`src/rtl/typePack.sv`:
```
// Shared fetch-path types: instruction word, fetch FSM states, fetch constants.
// Pure declarations; no latency or flow control of its own.
// The {pc, inst} entry packs a fetched word with its address for buffering.
package typePack;

   typedef logic [31:0] instruction_t;

   typedef enum logic [1:0] {
      IDLE = 2'd0,
      RUN  = 2'd1,
      HALT = 2'd2
   } ifetch_state_t;

   localparam logic [31:0] IFETCH_RESET_PC = 32'h0000_0000;
   localparam logic [31:0] INST_BYTES      = 32'd4;

   typedef struct packed {
      logic [31:0]  pc;
      instruction_t inst;
   } fetch_entry_t;

endpackage

```
`src/rtl/ifetch_fifo.sv`:
```
// Synchronous FIFO with synchronous clear and occupancy count.
// Latency: a push is visible at the head one cycle later; pop acts on the current head.
// Backpressure: push ignored when full, pop ignored when empty; clear wins over both.
module ifetch_fifo #(
   parameter int WIDTH = 64,
   parameter int DEPTH = 2
) (
   input  logic                       CLOCK,
   input  logic                       RESET,
   input  logic                       push,
   input  logic [WIDTH-1:0]           push_dat,
   input  logic                       pop,
   output logic [WIDTH-1:0]           head_dat,
   input  logic                       clear,
   output logic                       full,
   output logic                       empty,
   output logic [$clog2(DEPTH+1)-1:0] count
);

   localparam int AW = $clog2(DEPTH);
   localparam int CW = $clog2(DEPTH+1);

   logic [WIDTH-1:0] mem [DEPTH];
   logic [AW-1:0]    wr_ptr;
   logic [AW-1:0]    rd_ptr;
   logic             push_ok;
   logic             pop_ok;

   assign full     = (count == CW'(DEPTH));
   assign empty    = (count == '0);
   assign push_ok  = push && !full;
   assign pop_ok   = pop && !empty;
   assign head_dat = mem[rd_ptr];

   always_ff @(posedge CLOCK or posedge RESET) begin
      if (RESET) begin
         wr_ptr <= '0;
         rd_ptr <= '0;
         count  <= '0;
      end else if (clear) begin
         wr_ptr <= '0;
         rd_ptr <= '0;
         count  <= '0;
      end else begin
         if (push_ok) wr_ptr <= wr_ptr + AW'(1);
         if (pop_ok)  rd_ptr <= rd_ptr + AW'(1);
         case ({push_ok, pop_ok})
            2'b10:   count <= count + CW'(1);
            2'b01:   count <= count - CW'(1);
            default: count <= count;
         endcase
      end
   end

   // Storage needs no reset: nothing reads an entry before it has been written.
   always_ff @(posedge CLOCK) begin
      if (push_ok && !clear) mem[wr_ptr] <= push_dat;
   end

endmodule

```
`src/rtl/ifetch_ctrl.sv`:
```
// Fetch sequencer: owns the PC, issues word requests, buffers {pc,inst}; IFETCH_ALIGN_CHECK_EN adds MISALIGN/HALT.
// Latency: grant at n, rvalid at m>=n+1, INST_VALID at m+1.
// Backpressure: requests only while buffer credit covers every live in-flight word; redirect flushes.
module ifetch_ctrl
   import typePack::*;
#(
   parameter logic [31:0] RESET_PC        = IFETCH_RESET_PC,
   parameter int          FIFO_DEPTH      = 2,
   parameter int          MAX_OUTSTANDING = 2
) (
   input  logic         CLOCK,
   input  logic         RESET,
   output logic         IMEM_REQ,
   output logic [31:0]  IMEM_ADDR,
   input  logic         IMEM_GNT,
   input  logic         IMEM_RVALID,
   input  logic [31:0]  IMEM_RDATA,
   input  logic         REDIRECT,
   input  logic [31:0]  REDIRECT_PC,
   output logic         INST_VALID,
   output instruction_t INST,
   output logic [31:0]  INST_PC,
   input  logic         INST_READY
`ifdef IFETCH_ALIGN_CHECK_EN
   ,
   output logic         MISALIGN
`endif
);

   localparam int OW = $clog2(MAX_OUTSTANDING+1);
   localparam int CW = $clog2(FIFO_DEPTH+1);

   ifetch_state_t state;
   ifetch_state_t state_nxt;
   logic [31:0]   fetch_pc;
   logic [31:0]   resp_pc;
   logic [31:0]   redirect_base;
   logic [OW-1:0] outstanding;
   logic [OW-1:0] outstanding_nxt;
   logic [OW-1:0] discard;
   logic [OW-1:0] discard_nxt;
   logic [CW-1:0] fifo_count;
   logic          fifo_full;
   logic          fifo_empty;
   logic          credit_ok;
   logic          grant;
   logic          push;
   logic          pop;
   fetch_entry_t  push_entry;
   fetch_entry_t  head;

   assign redirect_base = REDIRECT_PC & ~32'h3;
   assign push_entry    = '{pc: resp_pc, inst: IMEM_RDATA};

   // Words already granted but not being discarded still need a buffer slot.
   assign credit_ok = (32'(outstanding) - 32'(discard) + 32'(fifo_count)) < 32'(FIFO_DEPTH);

   always_comb begin
      state_nxt       = state;
      IMEM_REQ        = 1'b0;
      grant           = 1'b0;
      push            = 1'b0;
      pop             = 1'b0;
      INST_VALID      = 1'b0;
      outstanding_nxt = outstanding;
      discard_nxt     = discard;

      case (state)
         IDLE:    state_nxt = RUN;
         RUN:     state_nxt = RUN;
         HALT:    state_nxt = HALT;
         default: state_nxt = IDLE;
      endcase
`ifdef IFETCH_ALIGN_CHECK_EN
      if (REDIRECT && (REDIRECT_PC[1:0] != 2'b00)) state_nxt = HALT;
`endif

      IMEM_REQ = (state == RUN) && !REDIRECT && credit_ok &&
                 (32'(outstanding) < 32'(MAX_OUTSTANDING));
      grant    = IMEM_REQ && IMEM_GNT;
      push     = IMEM_RVALID && !REDIRECT && (discard == '0) && (state != HALT);
      INST_VALID = !fifo_empty && (state != HALT);
      pop      = INST_VALID && INST_READY && !REDIRECT;

      if (grant && !IMEM_RVALID)      outstanding_nxt = outstanding + OW'(1);
      else if (!grant && IMEM_RVALID) outstanding_nxt = outstanding - OW'(1);

      // After a redirect every word still in flight belongs to the old stream.
      if (REDIRECT)                              discard_nxt = outstanding_nxt;
      else if (IMEM_RVALID && (discard != '0))   discard_nxt = discard - OW'(1);
   end

   always_ff @(posedge CLOCK or posedge RESET) begin
      if (RESET) begin
         state       <= IDLE;
         fetch_pc    <= RESET_PC;
         resp_pc     <= RESET_PC;
         outstanding <= '0;
         discard     <= '0;
      end else begin
         state       <= state_nxt;
         outstanding <= outstanding_nxt;
         discard     <= discard_nxt;
         if (REDIRECT) begin
            fetch_pc <= redirect_base;
            resp_pc  <= redirect_base;
         end else begin
            if (grant) fetch_pc <= fetch_pc + INST_BYTES;
            if (push)  resp_pc  <= resp_pc + INST_BYTES;
         end
      end
   end

   ifetch_fifo #(
      .WIDTH ($bits(fetch_entry_t)),
      .DEPTH (FIFO_DEPTH)
   ) u_fifo (
      .CLOCK    (CLOCK),
      .RESET    (RESET),
      .push     (push),
      .push_dat (push_entry),
      .pop      (pop),
      .head_dat (head),
      .clear    (REDIRECT),
      .full     (fifo_full),
      .empty    (fifo_empty),
      .count    (fifo_count)
   );

   assign IMEM_ADDR = fetch_pc;
   assign INST      = INST_VALID ? head.inst : '0;
   assign INST_PC   = INST_VALID ? head.pc   : '0;

`ifdef IFETCH_ALIGN_CHECK_EN
   assign MISALIGN = (state == HALT);
`endif

   a_no_push_when_full: assert property (@(posedge CLOCK) disable iff (RESET)
      !(push && fifo_full));

endmodule

```
`config.mk`:
```
export PLATFORM = asap7
export DESIGN_NAME = ifetch_ctrl
export DESIGN_NICKNAME = d
export VERILOG_FILES = /design/src/rtl/typePack.sv /design/src/rtl/ifetch_fifo.sv /design/src/rtl/ifetch_ctrl.sv
export SDC_FILE = /design/constraint.sdc
export NUM_CORES = 1
export LEC_CHECK = 0
export ABC_AREA = 0
export BUFFER_PORTS_ARGS = -buffer_cell BUFx2_ASAP7_75t_R
export CAP_MARGIN = 5
export CORE_UTILIZATION = 64
export CORNER = BC
export CTS_BUF_LIST = BUFx4_ASAP7_75t_R BUFx8_ASAP7_75t_R
export CTS_CLUSTER_DIAMETER = 25
export DETAILED_ROUTE_END_ITERATION = 8
export GPL_TIMING_DRIVEN = 0
export MAX_ROUTING_LAYER = M5
export PLACE_DENSITY = 0.89
export SKIP_LAST_GASP = 1
export SLEW_MARGIN = 10
export SYNTH_ARGS = -nofsm -noshare
export SYNTH_HDL_FRONTEND = slang
export SYNTH_HIERARCHICAL = 1
export SYNTH_MINIMUM_KEEP_SIZE = 0
export SYNTH_SLANG_ARGS = --single-unit
```
`constraint.sdc`:
```
# times in ps, capacitances in fF
create_clock -name CLOCK -period 585 [get_ports CLOCK]
set_input_delay 29.25 -clock CLOCK [delete_from_list [all_inputs] [get_ports CLOCK]]
set_output_delay 29.25 -clock CLOCK [all_outputs]
set_load 2 [all_outputs]
```
### After elaboration in Yosys (flattened, before gate mapping)

Memories as Yosys holds them, arrays and structs flattened.
Index checks and enable logic that the tools add are counted.

| word-level totals | value |
|---|---|
| bits in writable memories | 128 |
| logic and storage cells | 79 |
| input bits | 70 |
| memories kept | 1 |
| bits in registers | 74 |
| output and inout bits | 98 |

| cells by class | value |
|---|---|
| reduce and logical (&&, ||, !) cells | 32 |
| equality and inequality tests | 6 |
| multiplexer cells | 19 |
| add/sub/neg operators | 11 |
| $lt $le $gt $ge | 2 |

Memories:

| name | depth | bits a word | read ports | clocked after memory_dff | write ports | RTL line | RTL |
|---|---|---|---|---|---|---|---|
| u_fifo.mem | 2 | 64 | 1 | 0 | 1 | ifetch_fifo.sv:23 | `logic [WIDTH-1:0] mem [DEPTH];` |

Operators with widths:

| kind | count |
|---|---|
| $mux W32 | 6 |
| $add A32 B3 Y32 const B | 2 |
| $lt A32 B2 Y1 const B | 1 |
| $logic_and A1 B1 Y1 | 16 |
| $reduce_bool A2 Y1 | 6 |
| $mux W2 | 5 |
| $pmux W2 S2 | 2 |
| $eq A2 B2 Y1 const B | 3 |
| $logic_not A2 Y1 | 3 |
| $mux W1 | 6 |
| $sub A2 B1 Y2 const B | 3 |
| $logic_not A1 Y1 | 5 |
| $add A2 B1 Y2 const B | 2 |
| $add A3 B3 Y4 | 1 |
| $eq A2 B1 Y1 const B | 2 |
| $reduce_bool A3 Y1 | 1 |
| $sub A2 B2 Y3 | 1 |
| $add A1 B1 Y1 const B | 2 |
| $lt A2 B2 Y1 const B | 1 |
| $ne A2 B2 Y1 const B | 1 |
| $reduce_or A2 Y1 | 1 |

### Depth between registers and ports, before layout

Gate-level depths: netlist of the first run.

| depth | value |
|---|---|
| depth in word-level cells | 11 |
| depth in mapped cells | 13 |
| mapped depth without buffers | 10 |

### Hierarchy

The synthesis of the first run kept the hierarchy.

Modules (own cells, without submodules):

| module | seq. area each (µm²) | times used | cells each | area an instance (µm²) |
|---|---|---|---|---|
| ifetch_fifo | 38.841 | 1 | 667 | 87.320 |
| ifetch_ctrl | 25.019 | 1 | 559 | 67.505 |

### Worst setup path before layout of the first run

Ideal clock, no wire load.

| timing path | value |
|---|---|
| path kind | register to register |
| start point | register discard[0] |
| end point | memory u_fifo.mem[1][33] |
| cell stages (with the launch flop) | 13 |
| arrival time | 274.1 ps |
| slack | 295.9 ps |
| library setup time | 15.0 ps |
| clock period less this slack | 289.1 ps |
| required time | 570.0 ps |
| buffers on the path | 5 |
| cell sequence | DFFASRHQNx1 > BUFx3 > NAND2x1 > OR3x1 > OR2x2 > INVx1 > BUFx2 > BUFx2 > OA211x2 > BUFx6f > NAND2x2 > BUFx2 > AO21x2 |

| between the ends | value |
|---|---|
| word-level cells in the longest chain between the ends | 7 |

RTL lines:

| item | RTL line | RTL |
|---|---|---|
| start, declared | ifetch_ctrl.sv:40 | `logic [OW-1:0] discard;` |
| start signal, assigned | ifetch_ctrl.sv:103 | `discard <= discard_nxt;` |
| $logic_not A2 Y1 | ifetch_ctrl.sv:81 | `push = IMEM_RVALID && !REDIRECT && (discard == '0) && (state != HALT);` |
| $logic_and A1 B1 Y1 (2 in series) | ifetch_ctrl.sv:81 |  |
| named net push | ifetch_ctrl.sv:47 | `logic push;` |
| $logic_and A1 B1 Y1 | ifetch_fifo.sv:31 | `assign push_ok = push && !full;` |
| $logic_and A1 B1 Y1 | ifetch_fifo.sv:57 | `if (push_ok && !clear) mem[wr_ptr] <= push_dat;` |
| $mux W1 | ifetch_fifo.sv:57 |  |
| $mux W1 (not written as such) | ifetch_fifo.sv:57 |  |
| end, declared | ifetch_fifo.sv:23 |  |

The timed path passes the listed nets, and every way through them passes these cells.

### Worst setup path after layout of the first run

| timing path | value |
|---|---|
| start point | register discard[0] |
| end point | memory u_fifo.mem[1][36] |

Same word-level chain as after synthesis.

==> results of run 1 <==
-- final cells by class --
class / count / area (µm²)
tie: 76 / 3.32
clock buffer: 17 / 2.90
multi-input combinational: 764 / 74.7
buffer: 93 / 8.69
timing repair buffer: 280 / 20.7
tap: 114 / 3.32
sequential: 198 / 63.9
clock inverter: 15 / 2.51
fill: 1053 / 51.1
inverter: 168 / 7.42
-- sequential cells by signal (all words and copies together) (netlist names), 2 cells and up --
name          count
u_fifo/mem      128
IMEM_ADDR        30
resp_pc          30
discard           2
outstanding       2
state             2
u_fifo/count      2
-- metrics by stage --
stage | hold WS [ps] | cell area, µm²
2_1_floorplan | 24.5 | 158
3_3_place_gp | 30.0 | 173
3_5_place_dp | 29.4 | 174
4_1_cts | 0.651 | 187
5_1_grt | 0.178 | 187
6_report | -0.444 | 187
-- worst paths after layout --
path | startpoint | end | slack [ps] | cells past startpoint
worst max-delay path | discard[0]$_DFFE_PP0P_ | u_fifo/mem[1][36]$_DFFE_PP_ | 247 | 12
worst min-delay path | RESET | outstanding[1]$_DFF_PP0_ | -0.4 | 3
worst max register to register | discard[0]$_DFFE_PP0P_ | u_fifo/mem[1][36]$_DFFE_PP_ | 247 | 12
worst min register to register | state[1]$_DFF_PP0_ | state[0]$_DFF_PP0_ | 30 | 0
max in group asynchronous | RESET | resp_pc[27]$_DFFE_PP0P_ | 502 | 4
min in group CLOCK | IMEM_RDATA[25] | u_fifo/mem[1][25]$_DFFE_PP_ | 3 | 4
-- logic make-up (layout without fill, tap and decap cells) --
group | after synthesis | after routing | share of synthesized area, %
other cells | 3 | 76 | 0.0848
fa+ha+maj | 1 | 1 | 0.132
buf+inv | 261 | 573 | 10.4
flops | 198 | 198 | 41.2
simple gates | 334 | 334 | 19.5
xor+xnor | 12 | 12 | 1.26
compound gates | 417 | 417 | 27.4
-- Yosys cell counts --
master,count,area share [%]
AOI211x1,1,0.11
AND4x1,7,0.46
NOR2x2,1,0.094
XNOR2x1,2,0.23
XNOR2x2,8,0.83
DFFHQNx1,128,24
OA21x2,73,4.8
OA211x2,7,0.53
AND3x1,76,4.3
AND2x2,78,4.4
NAND2x1,74,4.2
TIEHIx1,2,0.057
NOR3x1,2,0.21
AO32x1,38,2.9
INVx1,166,4.7
AOI21x1,67,5.0
OR2x2,22,1.2
FAx1,1,0.13
AO21x2,47,3.1
BUFx2,54,2.5
AO21x1,166,9.4
AO22x1,3,0.25
BUFx3,20,1.1
AND2x4,1,0.094
INVx2,1,0.038
OR5x1,8,0.60
BUFx12f,2,0.34
OAI21x1,5,0.38
INVx4,1,0.057
AO221x1,10,0.94
NOR2x1,17,0.96
DFFASRHQNx1,70,17
AND4x2,1,0.075
OR4x2,1,0.075
NAND2x2,1,0.094
OR3x2,1,0.066
OR3x1,31,1.8
BUFx6f,17,1.6
XOR2x2,2,0.21
TIELOx1,1,0.028
OR4x1,13,0.86
-- per-layer routing --
layer | vias to the layer above | GRT usage [%]
M5 | 0 | 3.03
M7 | - | -
M1 | 4790 | -
M2 | 6621 | 33.2
M6 | 0 | -
M3 | 1121 | 30.0
M4 | 112 | 3.09
-- critical path: cells and delay by family, from the launching register on --
kind / cells / cell delay, ps
flip-flops: 1 / 42
AO/OA/AOI/OAI: 2 / 60
buffers and inverters: 6 / 146
AND/OR/NAND/NOR: 4 / 70
-- power breakdown --
group | internal [mW] | switching [mW]
registers | 0.756 | 0.127
logic | 0.412 | 0.348
clock network | 0.152 | 0.214
-- what timing repair did --
action,4_1_cts,5_1_grt
hold buffers,112,4
endpoints found under the setup margin,0,0
hold endpoints to repair,167,4
==> out/results.tsv, run 1 <==
stage	metric	value	unit
outcome	status	finished, violations left	
outcome	violations	negative hold slack	
clock_tree	cts_made_buffers	17	
grt	globalRouteOverflowTotal	0	
timing	setup_viol	0	
timing	slew_headroom	59.1	%
timing	finalWorstSetupSlack	247	ps
clock_tree	cts_tree	done	
logic_synthesis	ys_seq_elements	198	
route	drtIter0Drc	282	
cells_and_area	nNetsFinal	1669	
clock_tree	h-tree-depth	4	
route	highest_layer	M5	
logic_synthesis	ys_seq_area_share	41.2	%
cells_and_area	antenna_cells_inserted	0	
pwr	finalPower	2.01	mW
pwr	p_leak	109	nW
die	die-area	308	µm²
timing	clock-skew-final	5.56	ps
logic_synthesis	yosys_warnings	33	
grt	grt_max_degree	36	
cells_and_area	layout_commonest_cell	BUFx2	
route	first_pass_iters	4	
grt	gr-usage-all-layers	18.6	%
route	wl_m3	1830	µm
logic_synthesis	synthCells	1226	
cells_and_area	final_cell_mix	BUFx2, AO21x1, INVx1	
place	place_hpwl	2600	µm
timing	layout_min_cycle_time	338	ps
route	vias	12600	
clock_tree	clkSlewWorstSetupHoldPaths	19	ps
route	routed_wl	3620	µm
die	core-area	239	µm²
worst_setup_path	cp_common_cell	BUFx2	
cells_and_area	drive_above_1_share	40.4	%
place	place.gp.congestion	0.650	
worst_setup_path	slowest_delay	42	ps
worst_setup_path	path_class	flop to flop	
route	post_drt_via_cell_ratio	7.33	
route	drtAntennaViolNets	0	
clock_tree	max-clock-path-buffers	2	
clock_tree	cts_root_buf	BUFx4	
logic_synthesis	synth_cell_type_count	41	
worst_setup_path	arrival	389	ps
clock_tree	clk_latency	62	ps
clock_tree	clkSinkCount	198	
timing	finalMaxSlewViolations	0	
timing	final-hold-violation-count	1	
die	die_w	17.6	µm
worst_setup_path	slowest_stage	DFFASRHQNx1	
die	fp.dieH	17.6	µm
timing	period_share	57.8	%
route	wl_per_cell	2.10	µm
worst_setup_path	required	636	ps
timing	rsz0062_at_grt	no	
timing	tightestPinTransition	131	ps
worst_setup_path	path_max_fanout	15	
pwr	max-vdd-ir-drop	0.00428	V
cells_and_area	instances_no_fill	1725	
cells_and_area	utilization	78.6	%
die	rows	57	
route	drcViolationCount	0	
die	io_pins	168	
clock_tree	cts_resized	0	
worst_setup_path	path_cells	BUFx3 -> NAND2x1 -> OR3x1 -> OR2x2 -> INVx1 -> BUFx2 -> BUFx2 -> OA211x2 -> BUFx6f -> NAND2x2 -> BUFx2 -> AO21x2	
worst_setup_path	end_kind	flop	
timing	fmax	2.96	GHz
min_path	min-delay-path-class	primary input to async pin	
grt	grt_pass1_vias	11600	
pwr	power_density	10700	nW/µm²
timing	whs	-0.444	ps
place	place_inst	1577	
clock_tree	cts_setup_buffers	0	
route	m4_length	475	µm
place	port_buffers	163	
logic_synthesis	syn_area	155	µm²
job	cap_violations	0	
timing	finalSetupTns	0	ps
route	wl_m2	1220	µm
die	initial_core_util	64.9	%
cells_and_area	syn_to_final_growth	21.1	%
place	dp_slack	255	ps
logic_synthesis	synth.avg_cell_area	0.126	µm²
grt	grt_pass1_wl	5710	µm
worst_setup_path	startpoint_type	flop	
No activity file was read; power rests on OpenSTA's default activity.
==> run 2: changes to the inputs <==
--- a/config.mk
+++ b/config.mk
@@ -8,14 +8,14 @@
 export ABC_AREA = 0
 export BUFFER_PORTS_ARGS = -buffer_cell BUFx2_ASAP7_75t_R
 export CAP_MARGIN = 5
-export CORE_UTILIZATION = 64
+export CORE_UTILIZATION = 54
 export CORNER = BC
 export CTS_BUF_LIST = BUFx4_ASAP7_75t_R BUFx8_ASAP7_75t_R
 export CTS_CLUSTER_DIAMETER = 25
 export DETAILED_ROUTE_END_ITERATION = 8
 export GPL_TIMING_DRIVEN = 0
 export MAX_ROUTING_LAYER = M5
-export PLACE_DENSITY = 0.89
+export PLACE_DENSITY = 0.8
 export SKIP_LAST_GASP = 1
 export SLEW_MARGIN = 10
 export SYNTH_ARGS = -nofsm -noshare
==> constraint.sdc (replaced) <==
# times in ps, capacitances in fF
create_clock -name CLOCK -period 310 [get_ports CLOCK]
set_input_delay 15.5 -clock CLOCK [delete_from_list [all_inputs] [get_ports CLOCK]]
set_output_delay 15.5 -clock CLOCK [all_outputs]
set_load 2 [all_outputs]
==> run 2 against run 1 <==
Net effect:
- the run now ends clean
- first-iteration DRC count down 18%
- register-to-register slack worse by 240 ps
- routed wire length down 0.39%
- sequential share of layout area down 1.0 points
- clock-buffer cell count up 1
- utilization down 10 points
- combinational power up 100%
- final cell count up 5.6%
- final area up 3.1%
==> out/results.tsv, run 2 (synthesis results as in run 1) <==
stage	metric	value	unit	change
outcome	status	completed		
worst_setup_path	required	356	ps	-280 ps
clock_tree	clk_latency	61	ps	about the same
timing	rsz0062_at_grt	yes		
route	drtIter0Drc	230		-18%
worst_setup_path	path_cells	BUFx3 -> INVx1 -> AND2x2 -> FAx1 -> OR4x1 -> AO32x1 -> AO21x2 -> BUFx3 -> OR5x1 -> XNOR2x2 -> AO21x1		
cells_and_area	nFillCells	1469		+40%
job	cap_violations	0		unchanged
die	io_pins	168		unchanged
die	core-area	283	µm²	+19%
min_path	min-delay-path-class	primary input to async pin		
place	place.gp.congestion	0.640		-1.5%
cells_and_area	antenna_cells_inserted	0		unchanged
die	initial_core_util	54.7	%	-10 points
route	first_pass_iters	4		unchanged
route	drcViolationCount	0		unchanged
worst_setup_path	end_kind	flop		
clock_tree	clkSlewWorstSetupHoldPaths	18	ps	about the same
place	place_hpwl	2530	µm	-2.4%
timing	clock-skew-final	5.07	ps	-0.491 ps
route	wl_m3	1800	µm	-1.6%
route	wl_m2	1320	µm	+8.2%
grt	grt_max_degree	35		-2.8%
worst_setup_path	path_class	flop to flop		
cells_and_area	largest_reg_flops	128		unchanged
route	post_drt_via_cell_ratio	7.06		-3.7%
cells_and_area	multiInputGateArea	74.7	µm²	unchanged
clock_tree	max-clock-path-buffers	2		unchanged
grt	globalRouteOverflowTotal	0		unchanged
pwr	max-vdd-ir-drop	0.00717	V	+68%
route	m4_length	410	µm	-14%
worst_setup_path	startpoint_type	flop		
grt	grt_pass1_wl	5680	µm	-0.65%
route	wl_per_cell	1.98	µm	-5.7%
die	fp.dieH	18.9	µm	+7.9%
timing	tightestPinTransition	116	ps	-14.5 ps
cells_and_area	utilization	68.3	%	-10 points
worst_setup_path	slowest_delay	41	ps	about the same
route	vias	12900		+1.7%
clock_tree	h-tree-depth	4		unchanged
route	routed_wl	3600	µm	-0.39%
die	rows	62		+8.8%
timing	fmax	3.25	GHz	+10%
timing	setup_viol	0		unchanged
timing	layout_min_cycle_time	308	ps	-30.9 ps
clock_tree	cts_made_buffers	17		unchanged
grt	gr-usage-all-layers	15.6	%	-2.9 points
grt	grt_pass1_vias	11600		-0.33%
worst_setup_path	path_delay_family	simple AND/OR/NAND/NOR gates		
cells_and_area	final_cell_area	193	µm²	+3.1%
clock_tree	cts_tree	done		
cells_and_area	seq_area	63.9	µm²	unchanged
clock_tree	clkSinkCount	198		unchanged
timing	slew_headroom	63.7	%	+4.5 points
place	dpl_cell_area	174	µm²	+0.17%
cells_and_area	nNetsFinal	1756		+5.2%
worst_setup_path	path_max_fanout	7		-8
die	die_w	18.9	µm	+7.9%
cells_and_area	syn_to_final_growth	24.9	%	
route	drtAntennaViolNets	0		unchanged
die	die-area	358	µm²	+16%
clock_tree	cts_root_buf	BUFx4		
pwr	power_density	19900	nW/µm²	+86%
worst_setup_path	critPathBufInv	3		-3
worst_setup_path	cp_common_cell	BUFx3		
worst_setup_path	arrival	354	ps	-36 ps
place	port_buffers	163		unchanged
cells_and_area	largest-register	u_fifo/mem		
timing	period_share	99.2	%	+41 points
cells_and_area	layout_commonest_cell	BUFx2		
pwr	p_leak	113	nW	+3.4%
worst_setup_path	slowest_stage	DFFASRHQNx1		
timing	final-hold-violation-count	0		-1
cells_and_area	final_cell_mix	BUFx2, AO21x1, INVx1		
timing	finalMaxSlewViolations	0		unchanged
cells_and_area	drive_above_1_share	43.5	%	+3.1 points
[run 2: worst paths after layout]
path | startpoint | to | slack [ps] | depth (start not counted)
setup / recovery | discard[0]$_DFFE_PP0P_ | IMEM_ADDR[14]$_DFFE_PP0P_ | 2 | 11
hold / removal | RESET | u_fifo/count[0]$_DFFE_PP0P_ | 3 | 6
setup reg to reg | discard[0]$_DFFE_PP0P_ | IMEM_ADDR[14]$_DFFE_PP0P_ | 2 | 11
hold reg to reg | state[1]$_DFF_PP0_ | state[0]$_DFF_PP0_ | 30 | 0
max in group asynchronous | RESET | IMEM_ADDR[28]$_DFFE_PP0P_ | 219 | 6
min in group CLOCK | REDIRECT_PC[22] | IMEM_ADDR[22]$_DFFE_PP0P_ | 3 | 6
[run 2: timing repair]
action                     CTS  global route
gates resized for setup      2             6
hold endpoints to repair   168             3
setup buffers                0             1
hold buffers               200             3
setup endpoints to repair  122            69
pin swaps                    0             2
[run 2: layout make-up]
class | count | share of cell area [%]
clock inverters | 14 | 0.769
well taps | 124 | 1.87
inverters | 168 | 3.84
tie cells | 76 | 1.72
flip-flops and latches | 198 | 33.0
multi-input cells | 764 | 38.7
clock buffers | 18 | 1.55
plain buffers | 92 | 4.53
repair buffers | 368 | 14.0
[run 2: power breakdown]
part           switching [mW]  internal [mW]  leakage, nW  total [mW]
Sequential              0.236           1.43         28.4        1.66
Combinational           0.678          0.862         80.9        1.54
Clock                   0.369          0.279         3.55       0.648
Total                    1.28           2.57          113        3.85
[run 2: routing by layer]
layer	vias to the layer above	track usage (%)	share of wire, %
M6	0	-	0
M1	4964	-	-
M5	0	2.32	2.0
M7	-	-	0
M3	959	24.9	50
M2	6845	28.5	37
M4	87	2.36	11
[run 2: metrics by stage]
| step | hold WS (ps) | power [mW] | TNS [ps] | std cells | setup WS, ps |
|---|---|---|---|---|---|
| after CTS | 0.000673 | 3.84 | 0 | 1818 | 1.79 |
| final | 2.89 | 3.85 | 0 | 1822 | 2.48 |
| after detailed placement | 27.2 | 3.08 | -1429 | 1587 | -19.0 |
| after global routing | 0.499 | 3.97 | -8.17 | 1822 | -4.29 |
| after global placement | 26.1 | 3.06 | -1226 | 1586 | -17.6 |
| after floorplan | 10.8 | 2.86 | 0 | 1299 | 20.9 |
[run 2: tightest hold or removal path, cell delays in order]
cell   delay, ps
BUFx2         10
BUFx2         12
BUFx2         12
BUFx2         14
INVx1          5
BUFx2         16
==> run 3: changes to the inputs <==
--- a/config.mk
+++ b/config.mk
@@ -8,14 +8,14 @@
 export ABC_AREA = 0
 export BUFFER_PORTS_ARGS = -buffer_cell BUFx2_ASAP7_75t_R
 export CAP_MARGIN = 5
-export CORE_UTILIZATION = 54
+export CORE_UTILIZATION = 45
 export CORNER = BC
 export CTS_BUF_LIST = BUFx4_ASAP7_75t_R BUFx8_ASAP7_75t_R
 export CTS_CLUSTER_DIAMETER = 25
 export DETAILED_ROUTE_END_ITERATION = 8
 export GPL_TIMING_DRIVEN = 0
 export MAX_ROUTING_LAYER = M5
-export PLACE_DENSITY = 0.8
+export PLACE_DENSITY = 0.69
 export SKIP_LAST_GASP = 1
 export SLEW_MARGIN = 10
 export SYNTH_ARGS = -nofsm -noshare
==> run 3 against run 2 <==
Net effect:
- clock-buffer cell count fell by 1
- flip-flop and latch count unchanged
- final cell count increased by 2.1%
- largest cell class unchanged
- sequential power is essentially flat
- register-to-register slack about the same
- maximum frequency up 0.46%
- total power grew 1.8%
- non-clock buffer count increased by 27
==> out/results.tsv, run 3 (synthesis results as in run 1) <==
stage	metric	value	unit	change
pwr	finalPower	3.92	mW	+1.8%
route	first_pass_iters	4		unchanged
clock_tree	cts_root_buf	BUFx4		
die	io_pins	168		unchanged
pwr	p_switching	1.33	mW	+3.8%
cells_and_area	syn_to_final_growth	27.1	%	
route	post_drt_via_cell_ratio	6.81		-3.5%
place	place_inst	1600		+0.82%
place	place_hpwl	2720	µm	+7.4%
clock_tree	cts_tree	done		
die	initial_core_util	45.5	%	-9.2 points
cells_and_area	nNetsFinal	1783		+1.5%
worst_setup_path	arrival	353	ps	about the same
timing	rsz0062_at_grt	yes		
cells_and_area	drive_above_1_share	44.3	%	+0.88 points
route	m4_length	366	µm	-11%
timing	clock-skew-final	4.90	ps	-0.170 ps
die	core-area	340	µm²	+20%
timing	tightestPinTransition	59.0	ps	-57.3 ps
cells_and_area	instances_no_fill	1861		+2.1%
clock_tree	h-tree-depth	4		unchanged
place	place.gp.congestion	0.640		about the same
clock_tree	cts_made_buffers	17		unchanged
worst_setup_path	startpoint_type	flop		
place	port_buffers	163		unchanged
grt	grt_max_degree	30		-14%
die	rows	68		+9.7%
timing	final-hold-violation-count	0		unchanged
die	die_w	20.5	µm	+8.5%
timing	layout_min_cycle_time	306	ps	-1.41 ps
worst_setup_path	path_class	flop to flop		
worst_setup_path	path_max_fanout	7		unchanged
clock_tree	clkSlewWorstSetupHoldPaths	18	ps	about the same
cells_and_area	final_cell_mix	BUFx2, AO21x1, INVx1		
cells_and_area	seq_area	63.9	µm²	unchanged
worst_setup_path	required	357	ps	about the same
min_path	min-delay-path-class	primary input to flop		
die	die-area	422	µm²	+18%
job	cap_violations	0		unchanged
cells_and_area	final_cell_area	197	µm²	+1.8%
route	drtIter0Drc	258		+12%
pwr	combPwrFrac	39.8	%	-0.2 points
timing	setup_viol	0		unchanged
timing	finalSetupTns	0	ps	unchanged
pwr	internal_power	2.59	mW	+0.86%
place	dpl_cell_area	175	µm²	+0.39%
timing	finalWorstSetupSlack	3.88	ps	+1.41 ps
die	fp.dieH	20.5	µm	+8.5%
grt	grt_pass1_wl	5970	µm	+5.1%
grt	grt_pass1_vias	11900		+3.1%
pwr	pwr-share-clk	17.8	%	+1.0 points
clock_tree	clkSinkCount	198		unchanged
cells_and_area	multiInputGateArea	74.7	µm²	unchanged
pwr	switching_share	33.9	%	+0.65 points
route	wl_per_cell	2.03	µm	+2.8%
cells_and_area	nFillCells	1793		+22%
cells_and_area	layout_commonest_cell	BUFx2		
timing	slew_headroom	81.6	%	+18 points
timing	fmax	3.27	GHz	+0.46%
route	drcViolationCount	0		unchanged
route	routed_wl	3780	µm	+5.0%
cells_and_area	largest_reg_flops	128		unchanged
route	wl_m2	1510	µm	+14%
pwr	power_density	19900	nW/µm²	about the same
outcome	status	completed		
pwr	max-vdd-ir-drop	0.00599	V	-17%
clock_tree	clk_latency	62	ps	about the same
pwr	p_leak	115	nW	+2.3%
pwr	pwr-share-seq	42.4	%	-0.8 points
worst_setup_path	end_kind	flop		
grt	globalRouteOverflowTotal	0		unchanged
place	dp_slack	-18.7	ps	+0.254 ps
clock_tree	max-clock-path-buffers	2		unchanged
cells_and_area	largest-register	u_fifo/mem		
route	wl_m3	1820	µm	+1.2%
route	vias	12700		-1.4%
route	drtAntennaViolNets	0		unchanged
timing	period_share	98.7	%	-0.45 points
grt	gr-usage-all-layers	14.0	%	-1.6 points
timing	finalMaxSlewViolations	0		unchanged
cells_and_area	antenna_cells_inserted	0		unchanged
==> run 3: cell count changes in the layout (fill, tap and decap cells not counted), moves of 3 or more <==
| cell | delta |
|---|---|
| BUFx3 | +3 |
| BUFx6f | +3 |
| BUFx2 | +21 |
| INVx4 | -3 |
| INVx5 | +3 |
| INVx2 | -3 |
==> run 3: final cells by class <==
type	instances	area share, %
buffer	92	4.50
clock buffer	17	1.47
clock inverter	15	1.19
inverter	168	3.77
multi-input combinational	764	38.0
sequential	198	32.4
tap	136	2.01
tie	76	1.69
timing repair buffer	395	14.9
==> run 3: final timing paths <==
path,from,endpoint,slack [ps],cells past startpoint
min reg2reg,state[1]$_DFF_PP0_,state[0]$_DFF_PP0_,27,0
max,discard[0]$_DFFE_PP0P_,IMEM_ADDR[20]$_DFFE_PP0P_,4,11
min,REDIRECT_PC[7],IMEM_ADDR[7]$_DFFE_PP0P_,3,5
min in group asynchronous,RESET,resp_pc[8]$_DFFE_PP0P_,13,6
max reg2reg,discard[0]$_DFFE_PP0P_,IMEM_ADDR[20]$_DFFE_PP0P_,4,11
max in group asynchronous,RESET,resp_pc[17]$_DFFE_PP0P_,217,8
==> run 3: timing repair <==
action | CTS | global route
pin swaps | 0 | 4
resized for setup | 2 | 9
hold buffers | 220 | 5
endpoints found under the setup margin | 122 | 73
hold endpoints to repair | 172 | 7
setup buffers | 0 | 5
==> run 3: metrics by stage <==
step | utilization (%) | hold slack [ps]
finish | 57.9 | 2.84
global route | 57.9 | 0.200
CTS | 57.6 | 0.00461
detailed placement | 51.3 | 28.7
global placement | 51.1 | 27.5
floorplan | - | 10.8
==> run 3: power groups by stage <==
stage | combinational, mW | clock (mW) | sequential (mW)
floorplan | 1.19 | 0 | 1.67
CTS | 1.54 | 0.703 | 1.66
finish | 1.56 | 0.700 | 1.66
global placement | 1.38 | 0 | 1.69
detailed placement | 1.39 | 0 | 1.70
global route | 1.63 | 0.728 | 1.68
==> run 3: per-layer routing <==
| layer | part of all wire, % | GRT usage (%) |
|---|---|---|
| M2 | 40 | 26.6 |
| M3 | 48 | 21.6 |
| M4 | 9.7 | 1.98 |
| M5 | 2.2 | 2.23 |
| M6 | 0 | - |
| M7 | 0 | - |
==> run 3: worst max-delay path, cell delays in order (launching register included) <==
cell and delay [ps]:
DFFASRHQNx1 44, BUFx6f 18, INVx1 9, AND2x2 16, FAx1 37, OR4x1 29
AO32x1 30, AO21x2 26, BUFx3 17, OR4x1 27, XNOR2x2 21, AO21x1 14
